--- src/rtl/o_sync_lock_ctrl.sv ---
// Scope capture-path sequencer: qualifies HS/VS timing on O_CLK and
// enables the scope pixel/line counter on a frame boundary once locked.
module o_sync_lock_ctrl #(
    parameter int unsigned H_TOTAL     = 800,
    parameter int unsigned V_TOTAL     = 417,
    parameter int unsigned H_TOL       = 4,
    parameter int unsigned V_TOL       = 2,
    parameter int unsigned LOCK_FRAMES = 4,
    parameter logic [19:0] TIMEOUT     = 20'hFFFFF,
    parameter logic        HS_POL      = 1'b0,
    parameter logic        VS_POL      = 1'b0
) (
    input  logic       O_CLK,
    input  logic       RESET,
    input  logic       O_HS,
    input  logic       O_VS,
    input  logic       REQ_EN,
    output logic       ENABLE,
    output logic       LOCKED,
    output logic [1:0] STATE,
    output logic [9:0] LINE_PERIOD,
    output logic [8:0] FRAME_LINES,
    output logic       ERR_PULSE
);

    localparam logic [1:0] S_IDLE   = 2'd0;
    localparam logic [1:0] S_SEARCH = 2'd1;
    localparam logic [1:0] S_RUN    = 2'd2;

    localparam logic [10:0] H_HI   = 11'(H_TOTAL + H_TOL);
    localparam logic [10:0] H_LO   = 11'(H_TOTAL - H_TOL);
    localparam logic [9:0]  V_HI   = 10'(V_TOTAL + V_TOL);
    localparam logic [9:0]  V_LO   = 10'(V_TOTAL - V_TOL);
    localparam logic [3:0]  LOCK_N = 4'(LOCK_FRAMES);

    logic        r_hs_q, r_hs_p, r_vs_q, r_vs_p;
    logic [1:0]  r_state;
    logic [9:0]  r_pcnt;
    logic [8:0]  r_lcnt;
    logic [19:0] r_wd;
    logic [2:0]  r_good;
    logic        r_badline, r_first;
    logic        r_enable, r_locked, r_err;
    logic [9:0]  r_line_period;
    logic [8:0]  r_frame_lines;

    logic        w_hs_edge, w_vs_edge;
    logic        w_line_bad, w_lines_ok, w_frame_good;
    logic        w_timeout, w_clear;
    logic [2:0]  w_good_inc;
    logic [1:0]  w_state_nxt;
    logic [2:0]  w_good_nxt;
    logic        w_first_nxt, w_err_nxt;

    assign w_hs_edge = (r_hs_q == HS_POL) && (r_hs_p != HS_POL);
    assign w_vs_edge = (r_vs_q == VS_POL) && (r_vs_p != VS_POL);

    // Saturated counts are forced bad regardless of the nominal window.
    assign w_line_bad = (r_pcnt == 10'd1023)
                     || ({1'b0, r_pcnt} > H_HI)
                     || ({1'b0, r_pcnt} < H_LO);
    assign w_lines_ok = (r_lcnt != 9'd511)
                     && ({1'b0, r_lcnt} <= V_HI)
                     && ({1'b0, r_lcnt} >= V_LO);

    // A line ending on the VS edge itself still belongs to the old frame.
    assign w_frame_good = w_lines_ok && !r_badline
                       && !(w_hs_edge && w_line_bad);

    assign w_timeout  = !w_hs_edge && (r_wd == TIMEOUT);
    assign w_clear    = (r_state == S_IDLE) || !REQ_EN;
    assign w_good_inc = (r_good == 3'd7) ? 3'd7 : r_good + 3'd1;

    always_comb begin
        w_state_nxt = r_state;
        w_good_nxt  = r_good;
        w_first_nxt = r_first;
        w_err_nxt   = 1'b0;
        if (w_clear) begin
            w_state_nxt = REQ_EN ? S_SEARCH : S_IDLE;
            w_good_nxt  = 3'd0;
            w_first_nxt = REQ_EN;
        end else if (w_timeout) begin
            w_state_nxt = S_SEARCH;
            w_good_nxt  = 3'd0;
            w_first_nxt = 1'b1;
            w_err_nxt   = 1'b1;
        end else if (w_vs_edge) begin
            if (r_first) begin
                w_first_nxt = 1'b0;
            end else if (w_frame_good) begin
                w_good_nxt = w_good_inc;
                if (r_state == S_SEARCH && {1'b0, w_good_inc} >= LOCK_N)
                    w_state_nxt = S_RUN;
            end else begin
                w_state_nxt = S_SEARCH;
                w_good_nxt  = 3'd0;
                w_first_nxt = 1'b0;
                w_err_nxt   = 1'b1;
            end
        end
    end

    always_ff @(posedge O_CLK) begin
        if (RESET) begin
            r_hs_q <= HS_POL;
            r_hs_p <= HS_POL;
            r_vs_q <= VS_POL;
            r_vs_p <= VS_POL;
        end else begin
            r_hs_q <= O_HS;
            r_hs_p <= r_hs_q;
            r_vs_q <= O_VS;
            r_vs_p <= r_vs_q;
        end
    end

    always_ff @(posedge O_CLK) begin
        if (RESET) begin
            r_state  <= S_IDLE;
            r_good   <= 3'd0;
            r_first  <= 1'b0;
            r_enable <= 1'b0;
            r_locked <= 1'b0;
            r_err    <= 1'b0;
        end else begin
            r_state  <= w_state_nxt;
            r_good   <= w_good_nxt;
            r_first  <= w_first_nxt;
            r_enable <= (w_state_nxt == S_RUN);
            r_locked <= (w_state_nxt == S_RUN);
            r_err    <= w_err_nxt;
        end
    end

    always_ff @(posedge O_CLK) begin
        if (RESET) begin
            r_pcnt        <= 10'd0;
            r_lcnt        <= 9'd0;
            r_wd          <= 20'd0;
            r_badline     <= 1'b0;
            r_line_period <= 10'd0;
            r_frame_lines <= 9'd0;
        end else if (w_clear) begin
            r_pcnt    <= 10'd0;
            r_lcnt    <= 9'd0;
            r_wd      <= 20'd0;
            r_badline <= 1'b0;
        end else begin
            if (w_hs_edge) begin
                r_pcnt        <= 10'd1;
                r_wd          <= 20'd1;
                r_line_period <= r_pcnt;
            end else begin
                if (r_pcnt != 10'd1023)
                    r_pcnt <= r_pcnt + 10'd1;
                r_wd <= w_timeout ? 20'd0 : r_wd + 20'd1;
            end
            if (w_vs_edge) begin
                r_frame_lines <= r_lcnt;
                r_lcnt        <= {8'd0, w_hs_edge};
                r_badline     <= 1'b0;
            end else if (w_hs_edge) begin
                if (r_lcnt != 9'd511)
                    r_lcnt <= r_lcnt + 9'd1;
                if (w_line_bad)
                    r_badline <= 1'b1;
            end
        end
    end

    assign ENABLE      = r_enable;
    assign LOCKED      = r_locked;
    assign STATE       = r_state;
    assign LINE_PERIOD = r_line_period;
    assign FRAME_LINES = r_frame_lines;
    assign ERR_PULSE   = r_err;

endmodule
--- config.mk ---
export PLATFORM = asap7
export DESIGN_NAME = o_sync_lock_ctrl
export DESIGN_NICKNAME = d
export VERILOG_FILES = /design/src/rtl/o_sync_lock_ctrl.sv
export SDC_FILE = /design/constraint.sdc
export NUM_CORES = 1
export LEC_CHECK = 0
export ABC_AREA = 1
export BUFFER_PORTS_ARGS = -buffer_cell BUFx2_ASAP7_75t_R
export CAP_MARGIN = 20
export CORE_MARGIN = 2
export CORE_UTILIZATION = 50
export CORNER = WC
export DETAILED_ROUTE_END_ITERATION = 16
export PLACE_DENSITY = 0.76
export SLEW_MARGIN = 40
export SYNTH_ARGS = -nofsm -noshare
export SYNTH_HDL_FRONTEND = slang
export SYNTH_SLANG_ARGS = --single-unit
export TNS_END_PERCENT = 30
--- constraint.sdc ---
# times in ps, capacitances in fF
create_clock -name O_CLK -period 970 [get_ports O_CLK]
set_clock_uncertainty 5 [all_clocks]
set_input_delay 0 -clock O_CLK [delete_from_list [all_inputs] [get_ports O_CLK]]
set_output_delay 0 -clock O_CLK [all_outputs]
set_load 2 [all_outputs]
==> flow_summary_export.csv, run 1 <==
group,metric,value,unit
sta,final_hold_viol_count,0,
pwr,power_leakage,684,nW
hold_path,hold_class,"in -> reg",
synthesis,yosys.area_share.simple,28.1,%
global_routing,grt_max_degree,23,
worst_setup_path,worstPathMaxFanout,13,
worst_setup_path,timing.rr.start,"r_wd[0]",
placed_design,dpl_worst_slack,483,ps
outcome,outcome,"completed",
worst_setup_path,path_cells,"NOR2x2 -> NAND2x2 -> NOR2x2 -> NAND2x2 -> NOR2x2 -> NAND2x2 -> NAND2x2 -> AOI21x1",
clock_tree,root_buffer,"BUFx2",
worst_setup_path,worstReg2RegEnd,"r_wd[12]",
worst_setup_path,endpoint_kind,"flip-flop",
synthesis,synth.most_common_cell,"DFFHQNx1",
floorplanning,dieWidth,14.3,um
clock_tree,cts_made_buffers,9,
pwr,power_density,1960,nW/um^2
sta,tightest_slew,174,ps
synthesis,synth_top_cells_by_area,"DFFHQNx1, NAND2x1, NOR2x1",
sta,rsz0062_at_grt,"false",
synthesis,synth_compound_area_share,18.1,%
placed_design,portBuffers,28,
synthesis,netlist_area,52.5,sq um
worst_setup_path,reg2regPathDepth,8,
drt,drt-m2-wl,316,um
worst_setup_path,arrival,559,ps
pwr,ir_drop,676,uV
floorplanning,start_util,51.8,%
sta,finalWorstSetupSlack,478,ps
drt,drtIter0Drc,38,
global_routing,overflow,0,
worst_setup_path,crit_top_cell,"NAND2x2",
worst_setup_path,critical_path_required,1037,ps
synthesis,synth_fa_ha_area_share,0,%
synthesis,synth_top_area_share,39.4,%
synthesis,synth_xor_area_share,4.27,%
synthesis,synthArstFlopShare,0,%
clock_tree,cts_tree,"done",
hold_path,hold_depth,5,
drt,post_drt_wl_per_cell,1.48,um
floorplanning,coreArea,101,sq um
cells_and_area,diodes,0,
sta,slew_headroom,45.5,%
drt,ant_nets,0,
clock_tree,postCtsSetupBuffers,0,
synthesis,yosys_warnings,1,
cells_and_area,layout.nets,445,
drt,wl_m3,389,um
drt,vias,3083,
placed_design,hpwlAfterDp,579,um
sta,final.period_utilization,50.8,%
drt,first_pass_iters,3,
worst_setup_path,critical_path_class,"reg -> reg",
worst_setup_path,reg2reg_slack,478,ps
worst_setup_path,slowest_stage,"DFFHQNx1",
synthesis,synthTopCellsByCount,"DFFHQNx1, INVx1, NAND2x1, NOR2x1, BUFx2",
floorplanning,die_area,203,sq um
clock_tree,insertion_delay,95,ps
clock_tree,cts_buffer_depth,2,
worst_setup_path,cpPeakStageDelay,112,ps
clock_tree,cts_sinks,71,
drt,drc,0,
synthesis,ys_seq_area_share,39.4,%
drt,routed_wl,770,um
placed_design,gp_congestion,0.511,
synthesis,yosys_most_used_dff,"DFFHQNx1",
synthesis,synth-seq-cells,71,
global_routing,grt_pass1_vias,3054,
job,drv_cap,0,
synthesis,syn_nets,419,
sta,setup_viol,0,
drt,routed_via_density,5.94,
drt,m4_length,42,um
floorplanning,num_rows,37,
synthesis,syn_inst,414,
synthesis,synth_largest_area_cell,"DFFHQNx1",
clock_tree,h-tree-depth,3,
hold_path,min_to,"r_lcnt[0]",
clock_tree,cts_hold_buf,15,
worst_setup_path,startpoint_type,"flip-flop",
clock_tree,cts.clk_slew.worst_paths,51,ps
cells_and_area,syn2layout_area_growth,8.38,%
synthesis,synth.avg_cell_area,0.127,sq um
synthesis,synth_cell_types,26,
sta,setup_tns,0,ps
floorplanning,io_pins,29,
clock_tree,cts_resized,0,
cells_and_area,drive_gt1_share,31.7,%
global_routing,grt_first_pass_wirelength,1.34,mm
floorplanning,die_y,14.3,um
synthesis,synth_comb_area_leader,"simple AND/OR/NAND/NOR gates",
sta,drv_slew,0,
hold_path,hold_start,"REQ_EN",
sta,fmax,2030,MHz
sta,fin_crit,492,ps
global_routing,track_usage,4.86,%
## cell usage in the layout, fill, tap and decap left out, drive strengths merged, types with 7 or more instances in the layout
| cell | Yosys | layout |
|---|---|---|
| NOR3 | 7 | 7 |
| OAI21 | 15 | 15 |
| OR3 | 7 | 7 |
| DFFHQN | 71 | 71 |
| AO21 | 11 | 11 |
| XOR2 | 7 | 7 |
| NAND2 | 60 | 60 |
| AND3 | 7 | 7 |
| AOI21 | 25 | 25 |
| XNOR2 | 7 | 7 |
| AND2 | 10 | 10 |
| OA211 | 19 | 19 |
| INV | 65 | 65 |
| BUF | 31 | 62 |
| OA21 | 14 | 14 |
| NOR2 | 45 | 45 |
## worst max-delay path by stage
stage	start	endpoint	slack, ps
global route	r_wd[0]	r_wd[17]	449
finish	r_wd[0]	r_wd[12]	478
CTS	r_wd[0]	r_wd[18]	475
global placement	r_wd[0]	r_wd[12]	499
floorplan	r_wd[0]	r_wd[12]	525
detailed placement	r_wd[0]	r_wd[18]	483
## worst max-delay path, delay by kind of cell (launching register included)
| family | cells | cell delay (ps) |
|---|---|---|
| AOI/OAI and AO/OA | 1 | 33 |
| DFF | 1 | 112 |
| and+or+nand+nor | 7 | 310 |
## per-layer routing
| metal | part of all wire (%) | track usage, % | vias to the layer above |
|---|---|---|---|
| M1 | - | - | 1341 |
| M2 | 41 | 10.3 | 1627 |
| M3 | 51 | 9.65 | 84 |
| M4 | 5.5 | 2.01 | 31 |
| M5 | 2.9 | 1.72 | 0 |
| M6 | 0 | 0 | 0 |
| M7 | 0 | 0 | - |
## per-stage QoR
| stage | hold slack [ps] | instances | cell area [sq um] | total power (W) | utilization [%] |
|---|---|---|---|---|---|
| 2_1_floorplan | -12.2 | 414 | 52.5 | 0.0000762 | - |
| 3_3_place_gp | 21.8 | 485 | 54.3 | 0.0000768 | 53.5 |
| 3_5_place_dp | 26.1 | 487 | 54.5 | 0.0000769 | 53.7 |
| 4_1_cts | 0.386 | 518 | 56.9 | 0.000112 | 56.1 |
| 5_1_grt | 9.50 | 519 | 56.9 | 0.000114 | 56.1 |
| 6_report | 13.6 | 519 | 56.9 | 0.000112 | 56.1 |
## cell type report
type | instances | area, sq um
Fill cell | 511 | 44.5
Multi-Input combinational cell | 247 | 26.5
Sequential cell | 71 | 20.7
Timing Repair Buffer | 46 | 3.38
Inverter | 65 | 2.87
Tap cell | 74 | 2.16
Clock buffer | 16 | 1.30
## logic make-up after synthesis
kind of cell	Yosys count
simple gates	148
compound gates	85
xor+xnor	14
buf+inv	96
flops	71
## report_power, final
group	switching [W]	internal (W)
combinational	0.00000312	0.00000222
sequential	0.000000425	0.0000683
clock	0.0000216	0.0000153
## flip-flops by register name (all words and copies together), names as in the netlist, 2 cells and up
signal,flops
r_good,3
LINE_PERIOD,10
FRAME_LINES,9
r_pcnt,10
r_lcnt,9
r_wd,20
STATE,2
No activity file was read; power rests on OpenSTA's default activity.
==> inputs of run 2 (changes only) <==
--- a/config.mk
+++ b/config.mk
@@ -5,14 +5,14 @@
 export SDC_FILE = /design/constraint.sdc
 export NUM_CORES = 1
 export LEC_CHECK = 0
-export ABC_AREA = 1
+export ABC_AREA = 0
 export BUFFER_PORTS_ARGS = -buffer_cell BUFx2_ASAP7_75t_R
 export CAP_MARGIN = 20
 export CORE_MARGIN = 2
 export CORE_UTILIZATION = 50
 export CORNER = WC
 export DETAILED_ROUTE_END_ITERATION = 16
-export PLACE_DENSITY = 0.76
+export PLACE_DENSITY = 0.79
 export SLEW_MARGIN = 40
 export SYNTH_ARGS = -nofsm -noshare
 export SYNTH_HDL_FRONTEND = slang
==> constraint.sdc (replaced) <==
# times in ps, capacitances in fF
create_clock -name O_CLK -period 407 [get_ports O_CLK]
set_clock_uncertainty 5 [all_clocks]
set_input_delay 0 -clock O_CLK [delete_from_list [all_inputs] [get_ports O_CLK]]
set_output_delay 0 -clock O_CLK [all_outputs]
set_load 2 [all_outputs]
==> run 2 against run 1 <==
Against the previous run:
- the flow now finishes with violations (negative setup slack)
- worst setup slack got worse by 500 ps
- maximum frequency rose by 15%
- clock power rose to 2.8 times the previous value
- hold slack improved by 6.1 ps
- first-iteration DRC count rose by 39%
- core utilization rose by 4.2 points
- sequential share of layout area rose by 1.4 points
- via count rose by 4.6%
- non-clock buffer count rose by 44
- final cell count fell by 1.5%
- critical endpoint is now r_wd[13]
- largest power group unchanged
==> flow_summary_export.csv, run 2 <==
group,metric,value,unit
outcome,outcome,"finished, violations left",
outcome,violations,"negative setup slack",
global_routing,grt_max_degree,23,
worst_setup_path,reg2regPathDepth,6,
synthesis,synth_cell_types,28,
worst_setup_path,startpoint_type,"flip-flop",
floorplanning,num_rows,35,
sta,setup_viol,10,
drt,drt-m2-wl,308,um
placed_design,gp_congestion,0.517,
worst_setup_path,critical_path_class,"reg -> reg",
worst_setup_path,worstReg2RegEnd,"r_wd[13]",
synthesis,synth_top_cells_by_area,"DFFHQNx1, AND3x1, BUFx2",
sta,finalWorstSetupSlack,-22.4,ps
cells_and_area,largest_reg_flops,20,
floorplanning,start_util,51.8,%
hold_path,hold_class,"in -> reg",
hold_path,hold_start,"RESET",
drt,drc,0,
floorplanning,io_pins,29,
worst_setup_path,critPathTopFamily,"simple AND/OR/NAND/NOR gates",
worst_setup_path,path_cells,"OR4x2 -> OR3x1 -> BUFx6f -> OR5x1 -> NAND2x1 -> OA211x2",
clock_tree,cts_made_buffers,9,
sta,rsz0062_at_grt,"true",
hold_path,hold_depth,7,
cells_and_area,layout.nets,441,
floorplanning,dieWidth,13.7,um
pwr,ir_drop,1830,uV
synthesis,yosys_most_used_dff,"DFFHQNx1",
pwr,p_total,0.000281,W
drt,routed_via_density,6.31,
synthesis,synth-seq-cells,71,
worst_setup_path,endpoint_kind,"flip-flop",
placed_design,hpwlAfterDp,602,um
floorplanning,die_y,13.7,um
synthesis,synth_largest_area_cell,"DFFHQNx1",
cells_and_area,diodes,0,
sta,fin_crit,429,ps
synthesis,synth.avg_cell_area,0.128,sq um
synthesis,netlist_area,47.1,sq um
worst_setup_path,reg2reg_slack,-22,ps
worst_setup_path,slowest_stage,"DFFHQNx1",
drt,routed_wl,820,um
sta,fmax,2330,MHz
synthesis,ys_seq_area_share,44.0,%
cells_and_area,final_common_cell,"BUFx2",
drt,m4_length,53,um
global_routing,overflow,0,
sta,final_hold_viol_count,0,
placed_design,dpl_worst_slack,-14.0,ps
global_routing,grt_first_pass_wirelength,1.35,mm
cells_and_area,regMostFlops,"r_wd",
global_routing,track_usage,5.36,%
synthesis,synthArstFlopShare,0,%
sta,slew_headroom,67.2,%
cells_and_area,syn2layout_area_growth,16.4,%
worst_setup_path,arrival,499,ps
synthesis,synth.most_common_cell,"DFFHQNx1",
sta,tightest_slew,105,ps
drt,wl_m3,431,um
drt,ant_nets,0,
clock_tree,h-tree-depth,3,
worst_setup_path,timing.rr.start,"r_wd[1]",
synthesis,synth_top_area_share,44.0,%
synthesis,syn_inst,369,
floorplanning,die_area,188,sq um
pwr,power_leakage,738,nW
synthesis,yosys_warnings,1,
clock_tree,insertion_delay,99,ps
synthesis,syn_nets,374,
clock_tree,cts_tree,"done",
drt,vias,3226,
placed_design,portBuffers,28,
sta,setup_tns,-139,ps
clock_tree,cts_sinks,71,
cells_and_area,instances_no_fill,511,
hold_path,min_to,"r_hs_p",
drt,drtIter0Drc,53,
cells_and_area,layout_common_cells,"BUFx2, DFFHQNx1, INVx1",
worst_setup_path,critical_path_required,477,ps
global_routing,grt_pass1_vias,3070,
worst_setup_path,critPathBufInv,1,
placed_design,dp.cells,474,
clock_tree,cts_buffer_depth,2,
floorplanning,coreArea,90.8,sq um
worst_setup_path,cpPeakStageDelay,92,ps
clock_tree,cts.clk_slew.worst_paths,58,ps
pwr,power_density,5140,nW/um^2
worst_setup_path,worstPathMaxFanout,6,
sta,final.period_utilization,106,%
drt,first_pass_iters,2,
sta,drv_slew,0,
drt,post_drt_wl_per_cell,1.60,um
clock_tree,root_buffer,"BUFx2",
job,drv_cap,0,
cells_and_area,drive_gt1_share,39.5,%
synthesis,synthTopCellsByCount,"DFFHQNx1, INVx1, BUFx2, AND3x1, OR3x1",
==> run 2: changes by cell type after synthesis, moves of 6 or more <==
cell     change
AO21x1      +10
OR3x1       +15
AND3x1      +22
INVx1       -13
NAND2x1     -35
OR4x1        +8
NOR2x2       -7
AOI21x1     -19
NOR2x1      -25
AND2x2       +6
==> run 2: area by class of cell <==
cell class	count	area, sq um
fillers	479	36.1
flip-flops and latches	71	20.7
well taps	70	2.04
multi-input cells	213	21.5
repair buffers	90	6.66
clock buffers	12	1.33
inverters	51	2.23
clock inverters	4	0.292
==> run 2: per-stage QoR <==
step,instance area (sq um),utilization (%),hold slack [ps]
2_1_floorplan,47.1,-,-12.2
3_3_place_gp,51.6,56.8,23.9
3_5_place_dp,51.6,56.8,22.8
4_1_cts,54.5,60.0,0.744
5_1_grt,54.8,60.3,13.9
6_report,54.8,60.3,19.7
==> run 2: worst max-delay path by stage <==
| stage | start | to | slack [ps] | cells after the start |
|---|---|---|---|---|
| finish | r_wd[1] | r_wd[13] | -22 | 6 |
| detailed placement | r_wd[3] | r_wd[13] | -14 | 6 |
| global placement | r_wd[3] | r_wd[13] | -6 | 6 |
| floorplan | r_wd[0] | r_wd[13] | -62 | 7 |
| global route | r_wd[1] | r_wd[13] | -32 | 6 |
| CTS | r_wd[1] | r_wd[13] | -19 | 6 |
==> run 2: routing by layer <==
| metal | track usage (%) | share of wire (%) |
|---|---|---|
| M7 | 0 | 0 |
| M3 | 11.3 | 53 |
| M2 | 11.0 | 38 |
| M6 | 0 | 0 |
| M4 | 1.44 | 6.5 |
| M5 | 2.15 | 3.3 |
==> run 2: logic make-up (layout without fill, tap and decap cells) <==
logic type	Yosys count	count (layout)	share of synthesized area, %
buffers and inverters	85	157	10.3
DFF	71	71	44.0
and+or+nand+nor	129	129	25.1
xor gates and xnor gates	9	9	3.07
AOI/OAI and AO/OA	75	75	17.5
==> run 2: worst min-delay path, delay by kind of cell <==
| family | cells | cell delay [ps] |
|---|---|---|
| buffers and inverters | 6 | 139 |
| and+or+nand+nor | 1 | 15 |
==> run 2: where the power goes <==
part,switching (W),internal (W)
combinational,0.00000686,0.00000602
clock,0.0000574,0.0000469
sequential,0.000000858,0.000163
total,0.0000651,0.000216
==> run 2: timing repair <==
action | 4_1_cts | 5_1_grt
pin swaps | 2 | 5
setup buffers | 2 | 2
setup endpoints to repair | 7 | 12
hold buffers | 16 | 1
resized for setup | 0 | 1
hold endpoints to repair | 19 | 5
==> inputs of run 3 (changes only) <==
--- a/config.mk
+++ b/config.mk
@@ -12,8 +12,7 @@
 export CORE_UTILIZATION = 50
 export CORNER = WC
 export DETAILED_ROUTE_END_ITERATION = 16
-export PLACE_DENSITY = 0.79
-export SLEW_MARGIN = 40
+export PLACE_DENSITY = 0.73
 export SYNTH_ARGS = -nofsm -noshare
 export SYNTH_HDL_FRONTEND = slang
 export SYNTH_SLANG_ARGS = --single-unit
==> run 3 against run 2 <==
Against the previous run:
- the run still ends with negative setup slack unresolved
- final cell count decreased by 0.39%
- critical path depth unchanged
- first-iteration DRC count increased by 120%
- worst setup slack improved by 4.3 ps
- sequential share of layout area decreased by 0.050 points
- sequential power about the same
- non-clock buffer count decreased by 2
- clock power increased by 6%
- global-route usage increased by 0.066 points
- via count increased by 0.62%
- largest power group unchanged
==> flow_summary_export.csv, run 3 (synthesis results as in run 2) <==
group,metric,value,unit
outcome,outcome,"finished, violations left",
outcome,violations,"negative setup slack",
worst_setup_path,critPathTopFamily,"simple AND/OR/NAND/NOR gates",
drt,m4_length,52,um
sta,final_hold_viol_count,0,
worst_setup_path,worstPathMaxFanout,5,
sta,fmax,2350,MHz
drt,ant_nets,0,
worst_setup_path,worstSetupEndpoint,"r_wd[15]",
pwr,power_leakage,743,nW
floorplanning,dieWidth,13.7,um
sta,tightest_slew,111,ps
cells_and_area,layout.nets,439,
sta,rsz0062_at_grt,"true",
floorplanning,start_util,51.8,%
floorplanning,coreArea,90.8,sq um
cells_and_area,syn2layout_area_growth,16.5,%
sta,finalWorstSetupSlack,-18.1,ps
clock_tree,h-tree-depth,3,
drt,wl_m3,426,um
drt,first_pass_iters,4,
global_routing,grt_max_degree,23,
worst_setup_path,cp_num_cells,6,
global_routing,track_usage,5.43,%
worst_setup_path,cp-startpoint,"r_wd[1]",
cells_and_area,largest_reg_flops,20,
worst_setup_path,crit_top_cell,"OR3x1",
worst_setup_path,critical_path_class,"reg -> reg",
clock_tree,cts_buffer_depth,2,
placed_design,portBuffers,28,
worst_setup_path,startpoint_type,"flip-flop",
worst_setup_path,worstReg2RegEnd,"r_wd[15]",
cells_and_area,layout_common_cells,"BUFx2, DFFHQNx1, INVx1",
sta,drv_slew,0,
worst_setup_path,slowest_stage,"DFFHQNx1",
cells_and_area,drive_gt1_share,39.2,%
sta,setup_viol,7,
placed_design,dpl_worst_slack,-13.5,ps
cells_and_area,diodes,0,
sta,final.period_utilization,104,%
worst_setup_path,arrival,495,ps
drt,routed_wl,820,um
drt,drc,0,
sta,setup_tns,-89.1,ps
worst_setup_path,critPathBufInv,1,
sta,fin_crit,425,ps
clock_tree,cts_sinks,71,
floorplanning,die_area,188,sq um
cells_and_area,final_common_cell,"BUFx2",
drt,drt-m2-wl,321,um
global_routing,overflow,0,
drt,routed_via_density,6.38,
drt,drtIter0Drc,117,
placed_design,hpwlAfterDp,609,um
floorplanning,io_pins,29,
worst_setup_path,critical_path_required,477,ps
worst_setup_path,reg2reg_slack,-18,ps
cells_and_area,regMostFlops,"r_wd",
clock_tree,insertion_delay,98,ps
worst_setup_path,endpoint_kind,"flip-flop",
clock_tree,root_buffer,"BUFx2",
floorplanning,die_y,13.7,um
job,drv_cap,0,
pwr,ir_drop,2260,uV
placed_design,gp_congestion,0.533,
clock_tree,cts_tree,"done",
sta,slew_headroom,65.3,%
clock_tree,cts_made_buffers,9,
worst_setup_path,path_cells,"OR4x2 -> OR3x1 -> BUFx3 -> OR3x1 -> XOR2x2 -> AND2x2",
floorplanning,num_rows,35,
hold_path,hold_class,"in -> reg",
clock_tree,cts.clk_slew.worst_paths,53,ps
worst_setup_path,reg2regPathDepth,6,
drt,vias,3246,
drt,post_drt_wl_per_cell,1.61,um
pwr,power_density,5230,nW/um^2
global_routing,grt_first_pass_wirelength,1.37,mm
worst_setup_path,cpPeakStageDelay,91,ps
worst_setup_path,timing.rr.start,"r_wd[1]",
global_routing,grt_pass1_vias,3067,
[run 3: cell types whose count changed in the layout (fill, tap and decap cells not counted), sizes merged]
cell	change
BUF	-1
INV	-1
[run 3: layout make-up]
type | instances | area, sq um
clock inverter | 3 | 0.248
tap | 70 | 2.04
multi-input combinational | 213 | 21.6
inverter | 51 | 2.26
sequential | 71 | 20.7
clock buffer | 13 | 1.49
fill | 501 | 36.0
timing repair buffer | 88 | 6.55
[run 3: worst register-to-register path: cells and delay by family (launching register included)]
family,cells,stage delay (ps)
and+or+nand+nor,4,217
buffers and inverters,1,38
xor gates and xnor gates,1,55
DFF,1,90
[run 3: routing by layer]
| metal | track usage (%) | vias up | part of all wire (%) |
|---|---|---|---|
| M1 | - | 1354 | - |
| M2 | 11.6 | 1734 | 39 |
| M3 | 11.4 | 125 | 52 |
| M4 | 1.48 | 33 | 6.3 |
| M5 | 1.77 | 0 | 2.3 |
| M6 | 0 | 0 | 0 |
| M7 | 0 | - | 0 |
[run 3: what timing repair did]
item,4_1_cts,5_1_grt
endpoints found under the setup margin,8,16
pin swaps,4,14
cloned,0,0
hold buffers,15,1
setup buffers,1,2
endpoints found under the hold margin,15,4
resized for setup,1,3
[run 3: how the worst min path moves through the flow]
| stage | endpoint | slack (ps) | cells past startpoint | from |
|---|---|---|---|---|
| 2_1_floorplan | r_hs_p | -12 | 1 | RESET |
| 3_3_place_gp | r_vs_p | 24 | 2 | RESET |
| 3_5_place_dp | r_hs_p | 26 | 2 | RESET |
| 4_1_cts | STATE[1] | 3 | 5 | REQ_EN |
| 5_1_grt | r_hs_p | 5 | 6 | RESET |
| 6_report | r_hs_p | 10 | 6 | RESET |
[run 3: power breakdown]
part / internal (W) / switching [W]
logic: 0.00000589 / 0.00000688
clock network: 0.0000530 / 0.0000569
registers: 0.000163 / 0.000000890
[run 3: metrics by stage]
step                total power (W)  utilization [%]  area [sq um]  hold WS, ps  std cells
floorplan                  0.000180                -          47.1        -12.2        369
global placement           0.000182             56.8          51.6         24.4        474
detailed placement         0.000182             56.8          51.6         25.9        474
CTS                        0.000288             60.1          54.6         2.66        506
global route               0.000295             60.4          54.9         4.86        509
finish                     0.000287             60.4          54.9         9.68        509
